`config.mk`:
```
export PLATFORM = ihp-sg13g2
export DESIGN_NAME = keypad_hex_entry_flat
export DESIGN_NICKNAME = d
export VERILOG_FILES = /design/src/rtl/keypad_hex_entry_pkg.sv /design/src/rtl/keypad_hex_entry_if.sv /design/src/rtl/keypad_hex_entry_hex_to_7seg.sv /design/src/rtl/keypad_hex_entry.sv /design/src/flat_wrapper.sv
export SDC_FILE = /design/constraint.sdc
export NUM_CORES = 1
export LEC_CHECK = 0
export BUFFER_PORTS_ARGS = -buffer_cell sg13g2_buf_4
export CAP_MARGIN = 0
export CORE_MARGIN = 20
export CORE_UTILIZATION = 25
export CTS_CLUSTER_DIAMETER = 50
export DETAILED_ROUTE_END_ITERATION = 6
export PLACE_DENSITY = 0.4
export SETUP_SLACK_MARGIN = 0.2
export SLEW_MARGIN = 40
export SYNTH_ARGS = -nofsm -noshare
export SYNTH_HDL_FRONTEND = slang
export SYNTH_HIERARCHICAL = 1
export SYNTH_SLANG_ARGS = --single-unit
```
`constraint.sdc`:
```
create_clock -name clk -period 2.7 [get_ports clk]
set_input_delay 0.54 -clock clk [delete_from_list [all_inputs] [get_ports clk]]
set_output_delay 0.54 -clock clk [all_outputs]
set_load 0.02 [all_outputs]
```
`src/rtl/keypad_hex_entry_pkg.sv`:
```
// Shared types and constants for the keypad hex entry block.
// Segment codes are active-low, with bit 7 as dp and bits 6:0 as g..a.
package keypad_pkg;

  typedef enum logic [1:0] {
    IDLE,
    CAND,
    HELD
  } state_t;

  localparam logic [7:0] SEG_BLANK  = 8'hFF;
  localparam logic [2:0] MAX_DIGITS = 3'd4;

  // Entry [d] is the glyph for hex digit d; b and d are lowercase.
  localparam logic [15:0][7:0] SEG_LUT = {
    8'h8E, 8'h86, 8'hA1, 8'hC6, 8'h83, 8'h88, 8'h90, 8'h80,
    8'hF8, 8'h82, 8'h92, 8'h99, 8'hB0, 8'hA4, 8'hF9, 8'hC0
  };

endpackage

```
`src/rtl/keypad_hex_entry_if.sv`:
```
// Connects the scanner and operand-select side to the entry block.
// The segment display and operand-register outputs travel on the same bundle.
interface keypad_hex_entry_if;
  logic        scan_done;
  logic        key_hit;
  logic [3:0]  key_code;
  logic        operand_sel;
  logic        clr;
  logic        key_accept;
  logic [3:0]  key_out;
  logic        ovf;
  logic [15:0] num1;
  logic [15:0] num2;
  logic [2:0]  cnt1;
  logic [2:0]  cnt2;
  logic [31:0] seg_out;

  modport master (
    output scan_done, key_hit, key_code, operand_sel, clr,
    input  key_accept, key_out, ovf, num1, num2, cnt1, cnt2, seg_out
  );

  modport slave (
    input  scan_done, key_hit, key_code, operand_sel, clr,
    output key_accept, key_out, ovf, num1, num2, cnt1, cnt2, seg_out
  );
endinterface

```
`src/rtl/keypad_hex_entry_hex_to_7seg.sv`:
```
// Converts one hex digit into the segment pattern for an active-low display.
module hex_to_7seg
  import keypad_pkg::*;
(
  input  logic [3:0] hex,
  output logic [7:0] seg
);

  assign seg = SEG_LUT[hex];

endmodule

```
`src/rtl/keypad_hex_entry.sv`:
```
// Debounces keypad scan results, shifts accepted digits into two operands, and drives the display.
//   state | meaning
//   IDLE  | no key pressed; waiting for a hit
//   CAND  | a candidate code is being confirmed over consecutive scans
//   HELD  | the digit has been accepted; waiting for the release to be confirmed
module keypad_hex_entry
  import keypad_pkg::*;
#(
  parameter int unsigned DEBOUNCE_SCANS = 3,
  parameter int unsigned RELEASE_SCANS  = 2
) (
  input  logic                clk,
  input  logic                rst,
  keypad_hex_entry_if.slave   bus
);

  localparam logic [3:0] DEB_TC = 4'(DEBOUNCE_SCANS);
  localparam logic [3:0] REL_TC = 4'(RELEASE_SCANS);

  state_t      state_q, state_n;
  logic [3:0]  cand_q, cand_n;
  logic [3:0]  stab_q, stab_n;
  logic [3:0]  rel_q, rel_n;
  logic        accept;

  logic        key_accept_q, ovf_q, ovf_n;
  logic [3:0]  key_out_q;
  logic [15:0] num1_q, num2_q, num1_n, num2_n;
  logic [2:0]  cnt1_q, cnt2_q, cnt1_n, cnt2_n;
  logic [31:0] seg_q, seg_n;

  logic [15:0] act_num, act_num_n;
  logic [2:0]  act_cnt, act_cnt_n;
  logic [7:0]  seg_raw [4];

  always_comb begin
    state_n = state_q;
    cand_n  = cand_q;
    stab_n  = stab_q;
    rel_n   = rel_q;
    accept  = 1'b0;
    if (bus.scan_done) begin
      unique case (state_q)
        IDLE: begin
          if (bus.key_hit) begin
            cand_n = bus.key_code;
            stab_n = 4'd1;
            if (DEB_TC == 4'd1) begin
              accept  = 1'b1;
              rel_n   = 4'd0;
              state_n = HELD;
            end else begin
              state_n = CAND;
            end
          end
        end
        CAND: begin
          if (!bus.key_hit) begin
            state_n = IDLE;
          end else if (bus.key_code != cand_q) begin
            cand_n = bus.key_code;
            stab_n = 4'd1;
          end else if (stab_q + 4'd1 == DEB_TC) begin
            stab_n  = DEB_TC;
            accept  = 1'b1;
            rel_n   = 4'd0;
            state_n = HELD;
          end else begin
            stab_n = stab_q + 4'd1;
          end
        end
        HELD: begin
          if (bus.key_hit) begin
            rel_n = 4'd0;
          end else if (rel_q + 4'd1 == REL_TC) begin
            rel_n   = 4'd0;
            state_n = IDLE;
          end else begin
            rel_n = rel_q + 4'd1;
          end
        end
        default: state_n = IDLE;
      endcase
    end
  end

  assign act_num = bus.operand_sel ? num2_q : num1_q;
  assign act_cnt = bus.operand_sel ? cnt2_q : cnt1_q;

  // A clear discards a coincident digit, so a cleared operand never reports overflow.
  always_comb begin
    act_num_n = act_num;
    act_cnt_n = act_cnt;
    ovf_n     = 1'b0;
    if (bus.clr) begin
      act_num_n = 16'h0000;
      act_cnt_n = 3'd0;
    end else if (accept) begin
      if (act_cnt == MAX_DIGITS) begin
        ovf_n = 1'b1;
      end else begin
        act_num_n = {act_num[11:0], bus.key_code};
        act_cnt_n = act_cnt + 3'd1;
      end
    end
  end

  assign num1_n = bus.operand_sel ? num1_q : act_num_n;
  assign cnt1_n = bus.operand_sel ? cnt1_q : act_cnt_n;
  assign num2_n = bus.operand_sel ? act_num_n : num2_q;
  assign cnt2_n = bus.operand_sel ? act_cnt_n : cnt2_q;

  // Decode from next-cycle values so the display lands with the operand update.
  for (genvar k = 0; k < 4; k++) begin : g_digit
    hex_to_7seg u_hex (
      .hex (act_num_n[4*k +: 4]),
      .seg (seg_raw[k])
    );
    assign seg_n[8*k +: 8] = (3'(k) < act_cnt_n) ? seg_raw[k] : SEG_BLANK;
  end

  always_ff @(posedge clk) begin
    if (rst) begin
      state_q      <= IDLE;
      cand_q       <= 4'd0;
      stab_q       <= 4'd0;
      rel_q        <= 4'd0;
      key_accept_q <= 1'b0;
      ovf_q        <= 1'b0;
      key_out_q    <= 4'd0;
      num1_q       <= 16'h0000;
      num2_q       <= 16'h0000;
      cnt1_q       <= 3'd0;
      cnt2_q       <= 3'd0;
      seg_q        <= {4{SEG_BLANK}};
    end else begin
      state_q      <= state_n;
      cand_q       <= cand_n;
      stab_q       <= stab_n;
      rel_q        <= rel_n;
      key_accept_q <= accept;
      ovf_q        <= ovf_n;
      if (accept) key_out_q <= bus.key_code;
      num1_q       <= num1_n;
      num2_q       <= num2_n;
      cnt1_q       <= cnt1_n;
      cnt2_q       <= cnt2_n;
      seg_q        <= seg_n;
    end
  end

  assign bus.key_accept = key_accept_q;
  assign bus.ovf        = ovf_q;
  assign bus.key_out    = key_out_q;
  assign bus.num1       = num1_q;
  assign bus.num2       = num2_q;
  assign bus.cnt1       = cnt1_q;
  assign bus.cnt2       = cnt2_q;
  assign bus.seg_out    = seg_q;

endmodule

```
`src/flat_wrapper.sv`:
```
// flat-port wrapper written by rule: the top's interface ports become plain ports
module keypad_hex_entry_flat import keypad_pkg::*;
#(
  parameter int unsigned DEBOUNCE_SCANS = 3,
  parameter int unsigned RELEASE_SCANS  = 2
)
  (clk, rst, bus_scan_done, bus_key_hit, bus_key_code, bus_operand_sel, bus_clr, bus_key_accept, bus_key_out, bus_ovf, bus_num1, bus_num2, bus_cnt1, bus_cnt2, bus_seg_out);
  keypad_hex_entry_if bus_i ();
  input  logic clk;
  input  logic rst;
  input wire logic [$bits(bus_i.scan_done)-1:0] bus_scan_done;
  input wire logic [$bits(bus_i.key_hit)-1:0] bus_key_hit;
  input wire logic [$bits(bus_i.key_code)-1:0] bus_key_code;
  input wire logic [$bits(bus_i.operand_sel)-1:0] bus_operand_sel;
  input wire logic [$bits(bus_i.clr)-1:0] bus_clr;
  output wire logic [$bits(bus_i.key_accept)-1:0] bus_key_accept;
  output wire logic [$bits(bus_i.key_out)-1:0] bus_key_out;
  output wire logic [$bits(bus_i.ovf)-1:0] bus_ovf;
  output wire logic [$bits(bus_i.num1)-1:0] bus_num1;
  output wire logic [$bits(bus_i.num2)-1:0] bus_num2;
  output wire logic [$bits(bus_i.cnt1)-1:0] bus_cnt1;
  output wire logic [$bits(bus_i.cnt2)-1:0] bus_cnt2;
  output wire logic [$bits(bus_i.seg_out)-1:0] bus_seg_out;
  assign bus_i.scan_done = bus_scan_done;
  assign bus_i.key_hit = bus_key_hit;
  assign bus_i.key_code = bus_key_code;
  assign bus_i.operand_sel = bus_operand_sel;
  assign bus_i.clr = bus_clr;
  assign bus_key_accept = bus_i.key_accept;
  assign bus_key_out = bus_i.key_out;
  assign bus_ovf = bus_i.ovf;
  assign bus_num1 = bus_i.num1;
  assign bus_num2 = bus_i.num2;
  assign bus_cnt1 = bus_i.cnt1;
  assign bus_cnt2 = bus_i.cnt2;
  assign bus_seg_out = bus_i.seg_out;
  keypad_hex_entry #(.DEBOUNCE_SCANS(DEBOUNCE_SCANS), .RELEASE_SCANS(RELEASE_SCANS)) u_core (.clk(clk), .rst(rst), .bus(bus_i));
endmodule
```
Word level (Yosys, flattened, before mapping)
Memories as Yosys holds them, arrays and structs flattened. A register that Yosys moved wholly into a read port is not among the register bits.
Index checks and enable logic that the tools add are counted.
Operators by class
  add/subtract/negate cells: 3
  multipliers: 0
  divide/modulo/power cells: 0
  $lt $le $gt $ge: 4
  eq/ne operators: 15
  shifts and indexed selects: 0
  multiplexer cells: 36
  bitwise logic cells: 5
  reductions and logical operators: 12
Operators with widths (count)
  16-bit 2-to-1 mux: 4
  4-bit 2-to-1 mux: 12
  4-bit case mux with 2 select lines: 3
  2-bit 2-to-1 mux: 6
  3-bit 2-to-1 mux: 4
  5-bit AND reduction: 2
  4-bit by 1-bit adder with 4-bit output, second input constant: 2
  4-bit by 2-bit equality test with 1-bit output, second input constant: 2
  2-bit inequality test, second input constant: 4
  2-bit OR reduction: 4
  1-bit by 3-bit less-than comparator with 1-bit output, first input constant: 2
  2-bit by 3-bit less-than comparator with 1-bit output, first input constant: 2
  1-bit 2-to-1 mux: 6
  2-bit by 1-bit inequality test with 1-bit output, second input constant: 3
  2-bit case mux with 3 select lines: 1
  6-bit AND reduction: 1
  1-bit NOT: 5
  4-bit inequality test: 1
  4-bit AND reduction: 1
  2-bit nonzero test: 2
  3-bit by 1-bit adder with 3-bit output, second input constant: 1
  3-bit equality test, second input constant: 1
  3-bit by 2-bit inequality test with 1-bit output, second input constant: 1
  3-bit inequality test, second input constant: 1
  4 further kinds: 4
Word-level totals
  register bits after elaboration: 58
  latch bits: 0
  bits in writable memories: 0
  memory bits (read-only): 512
  bits of input ports: 10
  output and inout port bits: 76
  logic and storage cells: 90
  memories kept: 4
Memory list
  (name not given): words 16, width 8, rd ports 1, clocked after memory_dff 1, write ports 0, RTL line keypad_hex_entry_hex_to_7seg.sv:9  | assign seg = SEG_LUT[hex];
  (name not given): words 16, width 8, rd ports 1, clocked after memory_dff 1, write ports 0, RTL line keypad_hex_entry_hex_to_7seg.sv:9
  (name not given): words 16, width 8, rd ports 1, clocked after memory_dff 1, write ports 0, RTL line keypad_hex_entry_hex_to_7seg.sv:9
  (name not given): words 16, width 8, rd ports 1, clocked after memory_dff 1, write ports 0, RTL line keypad_hex_entry_hex_to_7seg.sv:9

Longest topological paths before layout
Gate-level depths: netlist of run 1.
  depth after elaboration: 12
  depth in mapped cells: 15
  mapped depth without buffers: 10

Hierarchy
Netlist of run 1, hierarchy kept.
Modules (own cells, without submodules)
  keypad_hex_entry: instances 1, cells each 511, area an instance 8426.0 um^2, sequential area each 4409.0 um^2
  hex_to_7seg at u_core.g_digit[0].u_hex ...: instances 2, cells each 41, area an instance 457.2 um^2, sequential area each 0.0 um^2
  hex_to_7seg at u_core.g_digit[1].u_hex ...: instances 2, cells each 36, area an instance 371.9 um^2, sequential area each 0.0 um^2

Least setup slack after synthesis of run 1
No wires, ideal clock.
  kind: input-to-reg
  start: input bus_key_code[2]
  end: register u_core.seg_q[19] (netlist: u_core/bus.seg_out[19])
  library setup time: 0.124 ns
  arrival: 2.208 ns
  required time: 2.576 ns
  path slack: 0.367 ns
  stages on the path: 13
  path buffers: 4
  cell sequence: xnor2_1 > and3_1 > buf_1 > nand3_1 > buf_2 > nor2_1 > buf_2 > buf_2 > mux2_1 > inv_1 > mux4_1 > nor4_1 > nand2_1
Between the ends
  elaborated cells between the ends (all ways): 12
  classes of those cells: order compare: 1; eq/ne: 1; mux: 8; bitwise: 1; reduce/logical: 1
RTL lines
  start, declared: RTL line flat_wrapper.sv:13  | input wire logic [$bits(bus_i.key_code)-1:0] bus_key_code;
  4-bit inequality test: RTL line keypad_hex_entry.sv:60  | end else if (bus.key_code != cand_q) begin
  1-bit 2-to-1 mux: RTL line keypad_hex_entry.sv:60
  1-bit 2-to-1 mux: RTL line keypad_hex_entry.sv:58  | if (!bus.key_hit) begin
  1-bit 2-to-1 mux: RTL line keypad_hex_entry.sv:43  | unique case (state_q)
  1-bit 2-to-1 mux: RTL line keypad_hex_entry.sv:42  | if (bus.scan_done) begin
  16-bit 2-to-1 mux: RTL line keypad_hex_entry.sv:98  | end else if (accept) begin
  16-bit 2-to-1 mux: RTL line keypad_hex_entry.sv:95  | if (bus.clr) begin
  named net u_core.act_num_n[8]: RTL line keypad_hex_entry.sv:32  | logic [15:0] act_num, act_num_n;
  end, declared: RTL line keypad_hex_entry.sv:30  | logic [31:0] seg_q, seg_n;
The timed path passes the listed nets, and every way through them passes these cells.
A chain may end at the register's enable or synchronous reset.

Final worst setup path of run 1
  start: input bus_key_code[0]
  end: register u_core.seg_q[21] (netlist: u_core/bus.seg_out[21])
The elaborated chain is that of the path after synthesis.

==> results.md, run 1 <==
Outcome:
- The run finished, with violations left.
- The final reports fail on max-fanout violations.

STA:
- The max-fanout violation count is 1.
- Dividing the final minimum period by the clock period gives 81.4%.
- For the final database, setup skew stands at 0.00507 ns.
- Setup violations remaining at the end of the flow were counted as 0.
- The worst pin sits at a relative slew slack of 81.7%.
- After routing, the total negative slack on setup checks comes to 0 ns.
- The worst path in the final design needs a cycle of 2.20 ns, including I/O delays and setup.
- The maximum operating frequency is 0.455 GHz.
- The number of endpoints with negative hold slack in the final report was 0.
- The final number of max-transition violations came to 0.
- Setup repair after global routing left no endpoint under its margin.
- For the pin with the worst max-slew slack, the measured transition is 0.458 ns.

Floorplan:
- The tap cell count is 0.
- The die is 241 um wide.
- The core area is 39,400 um^2.
- The die covers 58,000 um^2.
- The floorplan has 52 rows.
- The height of the chip is 241 um.
- 86 I/O pins were placed.
- The starting utilization of the core area is 25.6%.

Setup path:
- STA puts the critical path data required time at 2.86 ns.
- The largest driver fanout on the critical path is 8.
- In this design, the critical path's most frequently occurring cell is sg13g2_buf_1.
- The critical path start-end classification is in2reg.
- Walking the worst path, the cells encountered are buf_4, xnor2_1, and2_1, nand3_1, nor2_1, buf_1, mux2_1, buf_1, nand2b_1, a21oi_1, o21ai_1, nor4_1, nand2_1.
- The endpoint of the worst-slack reg-to-reg timing path is u_core/bus.seg_out[21].
- The worst reg-to-reg path cell count is 12.
- The longest individual stage delay on the worst path is 0.24 ns.
- STA classifies the critical path startpoint as a primary input.
- The worst setup path is captured at a register.
- Setup slack on the worst reg-to-reg path comes out at 0.62 ns.
- STA puts the critical path data arrival time at 2.36 ns.
- The startpoint of the worst-slack reg-to-reg timing path is u_core/state_q[1].
- The standard cell with the maximum stage delay on the critical path is sg13g2_nor2_1.

Synth:
- The multiplexer share of the synthesized area is 4.71%.
- Counting flops and latches in the post-synthesis netlist gives 90.
- The synthesized area per cell is 15.2 um^2.
- Sequential elements use 43.7% of the synthesized area.
- The dominant combinational cell family by area after synthesis is simple AND/OR/NAND/NOR gates.
- The number of warning messages in the yosys log is 8.
- The compound-gate portion of the synthesized area is 14.3%.
- The gate count after technology mapping is 665.
- The xor/xnor cell area share of the yosys netlist is 0.576%.
- Of the total synthesized cell area, the portion taken by AND, OR, NAND and NOR gates is 27.9%.
- The commonest register cell after synthesis is sg13g2_dfrbpq_1.
- In this run, distinct cell masters in the synthesized netlist total 35.
- The cell area that synthesis handed to floorplanning was 10,100 um^2.

Route:
- The average wire per standard cell is 27.0 um.
- The routed wire length is 23,500 um.
- In the routed design, unresolved DRC markers number 0.
- In this run, the number of DRC markers left after iteration 0 of detailed routing was 176.
- Dividing the detail-routed via count by the number of cells gives 5.77.
- The routed via count is 5,024.
- The remaining number of nets flagged by the antenna check after routing is 0.
- The total iterations of the first detailed-routing run is 4.

Global route:
- The first-pass GRT wire length is 36,000 um.
- In the global route stage, Metal3 resource usage came out at 9.45%.
- Global routing consumed, on the Metal4 layer, 0% of the routing resources.
- The initial antenna violation count is 0.
- Metal2 is the most crowded layer.
- The pin count of the biggest net entering global routing is 17.
- Global routing used 5.43% of the available tracks.
- The Metal2 track demand over resource is 12.6%.
- The via count of the first global-routing pass came to 5,213.
- The aggregate global routing overflow is 0.

Final layout:
- The non-filler instance count after layout is 871.
- The library cells used most frequently in the layout, excluding fill and tap cells, are 105 x sg13g2_nand2_1, 94 x sg13g2_tiehi, 90 x sg13g2_dfrbpq_1, 85 x sg13g2_buf_4, 67 x sg13g2_a21oi_1.
- The area added between synthesis and finish is 24.5%.
- The number of antenna cells inserted is 0.
- At the end of the flow the core is filled with cells to 31.8%.
- After the last flow step, the layout net total stands at 877.
- The share of post-route cells with drive strength above 1 is 13.5%.
- Leaving out fill and tap cells, the most frequent cell in the layout is sg13g2_nand2_1.

CTS:
- Counting along the longest clock path gives a buffer depth of 2.
- The number of sinks handled by clock tree synthesis is 90.
- In this run, post-CTS repair resized a total of 0 instances.
- Clock tree synthesis selected as its root buffer the cell sg13g2_buf_8.
- The register clock-pin slew on the reported worst setup and hold paths is 0.03 ns.
- The CTS H-tree depth is 4.
- The total clock buffers created by CTS is 17.
- Post-CTS timing repair inserted 0 buffers for setup.
- The clock reaches the later pin of the worst-skew pair after 0.30 ns.
- The TritonCTS clock tree is built.
- The hold-fix buffer count after cts is 0.

Placement:
- The placed wire-length estimate after detailed placement is 18,700 um.
- The quantity of I/O buffers inserted on ports is 85.
- The number of instances in the placed design is 848.
- Routability-driven placement finished with a final weighted congestion of 0.512.

Worst hold path:
- The cell count of the worst hold path is 2.
- The path with the worst hold slack has its endpoint at u_core/bus.key_out[1].
- The startpoint identified for the worst hold timing path is u_core/bus.key_out[1].
- The path category of the worst min-delay check is reg2reg.

Pwr:
- The peak supply drop is 2800 uV.
- The cell area power density is 255 nW/um^2.
- The standby leakage power is 1.73 uW.

Run:
- Max-cap violations in this run came to 0.
[metal layers]
| metal | routed length, um | part of all wire [%] |
|---|---|---|
| Metal5 | 0 | 0 |
| Metal4 | 284 | 1.2 |
| Metal3 | 11300 | 48 |
| Metal2 | 11900 | 51 |
[stage by stage]
step / total power (uW) / instance area [um^2] / hold slack, ns / setup WS, ns
3_3_place_gp: 1880 / 11800 / 0.291 / 0.258
5_1_grt: 3310 / 12600 / 0.325 / 0.301
4_1_cts: 3240 / 12600 / 0.300 / 0.540
6_report: 3200 / 12600 / 0.303 / 0.501
2_1_floorplan: 1840 / 10700 / 0.286 / 0.367
3_5_place_dp: 1880 / 11800 / 0.291 / 0.210
[worst max path at each step]
stage	to	slack (ns)	cells after the start	start
after CTS	u_core/bus.seg_out[6]	0.54	13	bus_key_code[0]
after floorplan	u_core/bus.seg_out[19]	0.37	13	bus_key_code[2]
after global routing	u_core/bus.seg_out[1]	0.30	13	bus_key_code[0]
after global placement	u_core/bus.seg_out[6]	0.26	13	bus_scan_done
final	u_core/bus.seg_out[21]	0.50	13	bus_key_code[0]
after detailed placement	u_core/bus.seg_out[6]	0.21	13	bus_key_code[0]
[synth_stat cells, types with 11 or more instances]
| master | count | share of area (%) |
|---|---|---|
| sg13g2_nor4_1 | 14 | 1.5 |
| sg13g2_nor2_1 | 25 | 1.8 |
| sg13g2_nor2b_1 | 20 | 1.8 |
| sg13g2_nand2b_1 | 21 | 1.9 |
| sg13g2_buf_2 | 11 | 0.99 |
| sg13g2_a21o_1 | 22 | 2.8 |
| sg13g2_nor3_1 | 24 | 2.2 |
| sg13g2_nand3_1 | 38 | 3.4 |
| sg13g2_mux2_1 | 22 | 4.0 |
| sg13g2_dfrbpq_1 | 90 | 44 |
| sg13g2_a21oi_1 | 67 | 6.0 |
| sg13g2_a22oi_1 | 11 | 1.2 |
| sg13g2_o21ai_1 | 43 | 3.9 |
| sg13g2_buf_8 | 11 | 2.6 |
| sg13g2_and2_1 | 16 | 1.4 |
| sg13g2_buf_1 | 35 | 2.5 |
| sg13g2_nand2_1 | 105 | 7.6 |
| sg13g2_inv_1 | 27 | 1.5 |
| sg13g2_nand3b_1 | 14 | 1.8 |
[report_power, final]
| group | total [uW] | internal [uW] | switching [uW] |
|---|---|---|---|
| clock network | 1330 | 893 | 437 |
| registers | 1750 | 1750 | 3.24 |
| logic | 114 | 34.9 | 79.1 |
[registers in the layout, indices dropped and copies added (netlist names)]
register and count:
u_core/bus.ovf 1, u_core/cand_q 4, u_core/bus.num1 16, u_core/stab_q 4, u_core/rel_q 4, u_core/bus.seg_out 32, u_core/bus.cnt2 3, u_core/state_q 2
u_core/bus.key_out 4, u_core/bus.cnt1 3, u_core/bus.num2 16, u_core/bus.key_accept 1
[kinds of logic after synthesis]
| kind of cell | Yosys count |
|---|---|
| multiplexers | 24 |
| other | 5 |
| XOR/XNOR | 4 |
| buffers and inverters | 86 |
| AND/OR/NAND/NOR | 310 |
| flip-flops | 90 |
| AO/OA/AOI/OAI | 146 |
[final cells by class]
cell class,count,area [um^2]
tie,94,682
inverter,27,147
clock buffer,17,749
timing repair buffer,153,1750
multi-input combinational,484,4790
sequential,90,4410
fill,2665,26900
clock inverter,6,32.7
[critical path, delay by kind of cell]
| kind | cells | cell delay [ns] |
|---|---|---|
| buffers and inverters | 3 | 0.45 |
| multiplexers | 1 | 0.15 |
| XOR/XNOR | 1 | 0.10 |
| AO/OA/AOI/OAI | 2 | 0.18 |
| AND/OR/NAND/NOR | 6 | 0.94 |
(Power assumes the default switching activity.)
==> inputs of run 2 (changes only) <==
- clock period: 2.7 -> 2.2 ns (I/O delays scaled with it)
==> results.md, run 2 (same netlist as run 1, synthesis figures left out) <==
Setup path:
- The signal on the critical path passes through nand3b_1, nor4_2, nand3_1, nor2_2, buf_4, mux2_1, buf_2, nor2b_1, a221oi_1, or4_1.
- The worst setup path is captured at a register.
- The arrival time of the worst setup path was 2.03 ns (-0.33 ns).
- The critical path is of the reg2reg type.
- The longest individual stage delay on the worst path came to 0.24 ns (about the same).
- The largest driver fanout on the critical path was 7 (-1).
- The standard cell with the maximum stage delay on the critical path is sg13g2_mux2_1.
- The family with the most delay on the worst path is simple AND/OR/NAND/NOR gates.
- The number of buffers and inverters on the critical path is 2 (-1).
- The slack of the worst reg-to-reg path is 0.36 ns (-0.26 ns).
- The critical path required time is 2.39 ns (-0.47 ns).
- STA classifies the critical path startpoint as a register.

Outcome:
- The final reports fail on max-fanout violations.
- The run finished, with violations left.

Pwr:
- The standby leakage power came to 1.72 uW (-0.93%).
- The cell area power density is 305 nW/um^2 (+20%).
- The internal portion of total power is 3290 uW (+23%).
- The switching component of the power came to 641 uW (+23%).
- The final total power was 3930 uW (+23%).
- The combinational fraction of design power came to 3.6% (about the same).
- The switching share of total power is 16.3% (+0.061 points).
- The clock share of power was 41.7% (about the same).
- The sequential share of power is 54.7% (about the same).
- The peak supply drop is 5580 uV (+99%).

CTS:
- The CTS H-tree depth is 4 (unchanged).
- The total clock buffers created by CTS is 17 (unchanged).
- The maximum clock insertion buffer count is 2 (unchanged).
- The source-to-sink clock delay at the later pin of the worst-skew pair is 0.31 ns (about the same).
- The TritonCTS clock tree is built.
- The number of sinks handled by clock tree synthesis is 90 (unchanged).
- The tree is rooted in a sg13g2_buf_8.
- The register clock-pin slew on the reported worst setup and hold paths was 0.03 ns (about the same).

STA:
- The number of endpoints with negative hold slack in the final report is 0 (unchanged).
- The headroom to the max-slew limit is 81.8% (about the same).
- The total negative setup slack is 0 ns (unchanged).
- The post-route clock skew is 0.0115 ns (+0.00645 ns).
- The portion of the clock cycle consumed by the worst path in the final layout is 83.7%.
- Based on the critical path, the design can be clocked at up to 0.543 GHz.
- The actual slew at the worst max-slew pin is 0.457 ns (-0.00153 ns).
- The final number of max-transition violations is 0 (unchanged).
- The clock period could shrink to 1.84 ns.
- The max-fanout violation count is 1 (unchanged).
- The total of endpoints with negative setup slack in the final report is 0 (unchanged).
- Setup repair after global routing left no endpoint under its margin.
- The worst slack on hold paths is 0.307 ns (+0.00344 ns).

Worst hold path:
- The path category of the worst min-delay check is reg2reg.

Placement:
- The placed wire-length estimate after detailed placement is 19,000 um (+1.4%).
- The number of instances in the placed design came to 865 (+2.0%).
- The instance area at placement was 12,000 um^2 (+2.3%).
- The quantity of I/O buffers inserted on ports came to 85 (unchanged).
- The final weighted congestion of routability-driven global placement is 0.520 (+1.5%).

Final layout:
- The commonest non-fill, non-tap cell in the layout is sg13g2_nand2_1.
- The area added between synthesis and finish is 27.9%.
- The number of antenna cells inserted is 0 (unchanged).
- The library cells used most frequently in the layout, excluding fill and tap cells, are 105 x sg13g2_nand2_1, 94 x sg13g2_tiehi, 90 x sg13g2_dfrbpq_1, 87 x sg13g2_buf_4, 67 x sg13g2_a21oi_1.
- The final cell area excluding filler cells came to 12,900 um^2 (+2.7%).
- The non-filler instance count after layout was 889 (+2.1%).
- The share of post-route cells with drive strength above 1 was 17.1% (+3.6 points).
- The number of fill cells was 2,656 (-0.34%).
- The number of flip-flops in the largest register is 32 (unchanged).
- The count of nets after finishing is 895 (+2.1%).

Route:
- The detailed-routed wire length on Metal4 is 303 um (+6.7%).
- The amount of wire on Metal3 after detailed routing came to 10,600 um (-5.8%).
- The wire length on Metal2 was 12,500 um (+4.7%).
- The average wire per standard cell is 26.3 um (-2.4%).
- The remaining number of nets flagged by the antenna check after routing came to 0 (unchanged).
- The routed wire length came to 23,400 um (-0.33%).
- The initial detailed-routing violation count is 197 (+12%).
- The total iterations of the first detailed-routing run is 4 (unchanged).
- The routed via count came to 5,033 (+0.18%).
- The detailed-route DRC error count came to 0 (unchanged).
- The via count normalized by instance count is 5.66 (-1.8%).

Floorplan:
- The starting utilization of the core area is 25.6% (unchanged).
- The top-level I/O count is 86 (unchanged).
- The core area was 39,400 um^2 (unchanged).
- The chip width is 241 um (unchanged).
- The tap cell count is 0 (unchanged).
- The height of the chip was 241 um (unchanged).
- The die outline area came to 58,000 um^2 (unchanged).
- The number of core rows is 52 (unchanged).

Global route:
- The initial antenna violation count is 0 (unchanged).
- The via count of the first global-routing pass was 5,293 (+1.5%).
- The first-pass GRT wire length is 36,600 um (+1.9%).
- The pin count of the biggest net entering global routing is 17 (unchanged).
- The global-route usage over all layers is 5.55% (+0.12 points).
- The aggregate global routing overflow is 0 (unchanged).

Run:
- The count of maximum capacitance violations is 0 (unchanged).
## run 2: cell count changes in the layout (fill, tap and decap cells not counted)
cell	previous run	this run
sg13g2_buf_2	3	14
sg13g2_mux2_1	22	16
sg13g2_mux2_2	0	6
sg13g2_nor4_1	14	8
sg13g2_nor4_2	3	9
sg13g2_buf_8	2	7
sg13g2_nor2_1	25	22
sg13g2_nor2_2	0	3
sg13g2_buf_4	85	87
sg13g2_inv_1	33	32
sg13g2_inv_2	0	1
## run 2: path summary, 6_finish.rpt
path | start | end | cells past startpoint
worst min register to register | u_core/bus.key_out[0] | u_core/bus.key_out[0] | 2
worst max register to register | u_core/state_q[1] | u_core/bus.seg_out[27] | 10
worst min-delay path | u_core/bus.key_out[0] | u_core/bus.key_out[0] | 2
worst max-delay path | u_core/state_q[1] | u_core/bus.seg_out[27] | 10
## run 2: per-layer routing
layer	global-route usage (%)	up-vias	share of wire [%]
Metal5	0	-	0
Metal3	9.05	51	45
Metal1	-	2697	-
Metal4	0.0901	0	1.3
Metal2	13.5	2285	53
## run 2: through the flow
stage	util, %	worst slack, ns
floorplan	-	0.186
global placement	30.5	0.0167
CTS	32.5	0.244
global route	32.7	0.201
finish	32.7	0.358
detailed placement	30.5	-0.0459
## run 2: power by group through the flow
stage	clock network (uW)	registers (uW)	logic, uW
2_1_floorplan	0	2170	84.5
3_3_place_gp	0	2170	140
3_5_place_dp	0	2170	140
4_1_cts	1700	2150	141
5_1_grt	1770	2150	161
6_report	1640	2150	142
## run 2: area by class of cell
| cell class | instances | area, um^2 | area share [%] |
|---|---|---|---|
| Clock inverter | 6 | 32.7 | 0.253 |
| Sequential cell | 90 | 4410 | 34.2 |
| Inverter | 27 | 149 | 1.15 |
| Multi-Input combinational cell | 484 | 4880 | 37.8 |
| Clock buffer | 17 | 749 | 5.81 |
| Tie cell | 94 | 682 | 5.29 |
| Timing Repair Buffer | 171 | 2000 | 15.5 |
## run 2: tightest hold or removal path, stage by stage (launching register included)
cell             delay (ns)
sg13g2_dfrbpq_1        0.18
sg13g2_nand2_1         0.04
sg13g2_a21oi_1         0.05
## run 2: timing repair
action                     in CTS  in global routing
setup buffers                   0                  1
gates resized for setup         0                 10
hold buffers                    0                  0
setup endpoints to repair       0                 20
==> inputs of run 3 (changes only) <==
- ABC_AREA: not set -> 1
- PLACE_DENSITY: 0.4 -> 0.42
- clock period: 2.2 -> 1.5 ns (I/O delays scaled with it)
==> results.md, run 3 <==
Setup path:
- The element type at the critical path start is a register.
- The longest individual stage delay on the worst path is 0.19 ns (-0.05 ns).
- The number of buffers and inverters on the critical path was 5 (+3).
- The arrival time of the worst setup path was 1.82 ns (-0.21 ns).
- Walking the worst path, the cells encountered are xnor2_1, nand2_1, nor2_2, and2_1, nand3_1, buf_8, buf_8, nand2_1, nand3_1, inv_2, buf_1, buf_1, nand3_1, nand3_1, nand2b_2.
- STA classifies the critical path endpoint as a register.
- The most prevalent standard cell on the critical path is sg13g2_nand3_1.
- The slowest stage of the critical path is the sg13g2_dfrbpq_2 cell.
- The timing startpoint of the critical path is u_core/cand_q[2].
- The largest driver fanout on the critical path came to 6 (-1).
- The critical path start-end classification is reg2reg.
- The kind of cell with the highest combined delay along the critical path is simple AND/OR/NAND/NOR gates.
- The startpoint identified for the worst register-to-register timing path is u_core/cand_q[2].
- The critical path required time is 1.69 ns (-0.70 ns).

CTS:
- The hold-fix buffer count after cts is 0 (unchanged).
- The source-to-sink clock delay at the later pin of the worst-skew pair is 0.30 ns (about the same).
- The total clock buffers created by CTS came to 17 (unchanged).
- The register clock-pin slew on the reported worst setup and hold paths is 0.03 ns (about the same).
- The root buffer selected by CTS is sg13g2_buf_8.
- The number of sinks handled by clock tree synthesis is 90 (unchanged).
- The maximum clock insertion buffer count was 2 (unchanged).
- TritonCTS built the clock tree.
- The CTS H-tree depth came to 4 (unchanged).

Route:
- The remaining number of nets flagged by the antenna check after routing is 0 (unchanged).
- The detailed-route DRC error count is 0 (unchanged).
- The routed wire length came to 21,000 um (-10%).
- The via count normalized by instance count is 5.03 (-11%).
- The initial detailed-routing violation count is 192 (-2.5%).
- The routed via count came to 4,880 (-3.0%).
- The total iterations of the first detailed-routing run was 6 (+2).
- The average wire per standard cell is 21.6 um (-18%).

Pwr:
- The sequential share of power is 51.2% (-3.5 points).
- The switching component of the power is 1270 uW (+98%).
- The final total power was 6540 uW (+66%).
- The combinational fraction of design power is 12.3% (+8.7 points).
- The standby leakage power is 1.43 uW (-16%).
- The peak supply drop was 10,100 uV (+82%).
- The switching share of total power came to 19.4% (+3.1 points).
- The internal portion of total power is 5270 uW (+60%).
- The cell area power density is 488 nW/um^2 (+60%).
- The clock share of power is 36.5% (-5.2 points).

Final layout:
- The number of antenna cells inserted is 0 (unchanged).
- The share of post-route cells with drive strength above 1 is 30.5% (+13 points).
- The commonest non-fill, non-tap cell in the layout is sg13g2_buf_1.
- The final core utilization is 38.3% (+5.6 points).
- The library cells used most frequently in the layout, excluding fill and tap cells, are 139 x sg13g2_buf_1, 94 x sg13g2_tiehi, 87 x sg13g2_buf_4, 86 x sg13g2_dfrbpq_1, 74 x sg13g2_o21ai_1.
- The area added between synthesis and finish is 49.4%.
- The number of flip-flops in the largest register is 32 (unchanged).
- The count of nets after finishing is 976 (+9.1%).

Synth:
- The commonest register cell after synthesis is sg13g2_dfrbpq_1.
- The multiplexer share of the synthesized area is 0% (-4.7 points).
- The fraction of post-synthesis cell area in the top cell type by area came to 49.1% (+5.4 points).
- The simple-gate share of the synthesized area is 25.8% (-2.1 points).
- The synthesized area per cell is 14.6 um^2 (-3.7%).
- The compound-gate portion of the synthesized area is 15.3% (+0.99 points).
- The total standard cell area after synthesis is 8980 um^2 (-11%).
- Of all cell types, the one taking the most synthesized area is sg13g2_dfrbpq_1.
- Yosys instantiated no cell more often than sg13g2_dfrbpq_1.
- Counting instances in the post-synthesis netlist gives the leading cell types as 90 x sg13g2_dfrbpq_1, 86 x sg13g2_nand2_1, 74 x sg13g2_o21ai_1, 66 x sg13g2_a21oi_1, 57 x sg13g2_inv_1.
- The xor/xnor cell area share of the yosys netlist is 0.970% (+0.39 points).
- The gate count after technology mapping is 615 (-7.5%).
- The number of register bits inferred by synthesis came to 90 (unchanged).
- The number of warning messages in the yosys log is 8 (unchanged).
- The post-synthesis cell type count is 31 (-11%).
- The dominant combinational cell family by area after synthesis is simple AND/OR/NAND/NOR gates.
- By area the synthesized netlist is led by sg13g2_dfrbpq_1 49%, sg13g2_o21ai_1 7.5%, sg13g2_nand2_1 6.9%, sg13g2_a21oi_1 6.7%, sg13g2_nand2b_1 4.1%.
- The sequential element share of the synthesized area is 49.1% (+5.4 points).

STA:
- The maximum operating frequency is 0.613 GHz (+13%).
- The final number of max-transition violations was 0 (unchanged).
- Setup repair after global routing could not meet its margin everywhere.
- The max-fanout violation count was 1 (unchanged).
- The total negative setup slack is -3.04 ns (-3.04 ns).
- The slack of the critical path is -0.130 ns (-0.488 ns).
- The post-route clock skew is 0.00305 ns (-0.00847 ns).
- The headroom to the max-slew limit was 90.3% (+8.6 points).
- The portion of the clock cycle consumed by the worst path in the final layout is 109% (+25 points).
- The total of endpoints with negative setup slack in the final report is 32 (+32).
- The actual slew at the worst max-slew pin is 0.242 ns (-0.215 ns).
- The minimum period implied by the final worst setup slack is 1.63 ns (-0.212 ns).
- The number of endpoints with negative hold slack in the final report is 0 (unchanged).

Global route:
- The first-pass GRT wire length was 32,300 um (-12%).
- The global-route usage over all layers is 5.35% (-0.20 points).
- The via count of the first global-routing pass came to 5,004 (-5.5%).
- The initial antenna violation count was 0 (unchanged).
- The aggregate global routing overflow is 0 (unchanged).
- The pin count of the biggest net entering global routing is 17 (unchanged).

Placement:
- The quantity of I/O buffers inserted on ports is 85 (unchanged).
- The final weighted congestion of routability-driven global placement is 0.502 (-3.5%).
- The placed wire-length estimate after detailed placement was 16,600 um (-13%).

Outcome:
- The flow ran to the end, but the final reports show violations.
- The final reports fail on max-fanout violations, negative setup slack.

Run:
- The count of maximum capacitance violations is 0 (unchanged).

Floorplan:
- The height of the chip was 230 um (-4.7%).
- The core area is 35,000 um^2 (-11%).
- The starting utilization of the core area is 25.6% (+0.069 points).
- The die outline area is 52,700 um^2 (-9.2%).
- The number of core rows is 49 (-5.8%).
- The top-level I/O count was 86 (unchanged).
- The tap cell count is 0 (unchanged).
- The chip width came to 230 um (-4.7%).

Worst hold path:
- The path category of the worst min-delay check is in2reg.
- The startpoint identified for the worst hold timing path is bus_clr.
run 3: final timing paths:
kind / endpoint / slack [ns] / depth (start not counted)
worst max-delay path: u_core/bus.seg_out[17] / -0.13 / 15
worst min-delay path: u_core/bus.ovf / 0.15 / 2
worst max register to register: u_core/bus.seg_out[17] / -0.13 / 15
worst min register to register: u_core/bus.key_out[0] / 0.29 / 2
run 3: cells by family (layout without fill, tap and decap cells):
family / Yosys count / count (layout)
xor gates and xnor gates: 6 / 6
AOI/OAI and AO/OA: 149 / 149
and+or+nand+nor: 261 / 261
buffers and inverters: 104 / 370
other: 5 / 94
DFF: 90 / 90
run 3: metrics by stage:
stage	hold slack [ns]	cell area, um^2	setup slack (ns)	std cells
final	0.153	13400	-0.130	970
after global routing	0.126	13400	-0.271	970
after detailed placement	0.290	11900	-0.380	902
after floorplan	0.274	9790	-0.142	704
after global placement	0.282	11900	-0.347	902
after CTS	0.133	13000	-0.107	952
run 3: area by class of cell:
cell class | count | area, um^2
Multi-Input combinational cell | 416 | 4030
Fill cell | 2271 | 21600
Clock inverter | 6 | 32.7
Sequential cell | 90 | 4420
Tie cell | 94 | 682
Inverter | 75 | 577
Timing Repair Buffer | 272 | 2930
Clock buffer | 17 | 749
run 3: routing by layer:
layer   track usage [%]  vias up  wire, um
Metal5                0        -         0
Metal4                0        0       255
Metal3             8.69       66      9190
Metal2             13.2     2140     11600
Metal1                -     2674         -
run 3: power groups by stage:
stage          clock, uW  sequential [uW]  combinational [uW]
2_1_floorplan          0             3420                 367
3_3_place_gp           0             3370                 749
3_5_place_dp           0             3370                 751
4_1_cts             2460             3350                 777
5_1_grt             2560             3350                 890
6_report            2390             3350                 805
run 3: what timing repair did:
action | CTS | global route
gates resized for setup | 26 | 64
pin swaps | 16 | 14
setup buffers | 27 | 18
endpoints found under the setup margin | 57 | 68
hold endpoints to repair | 0 | 0
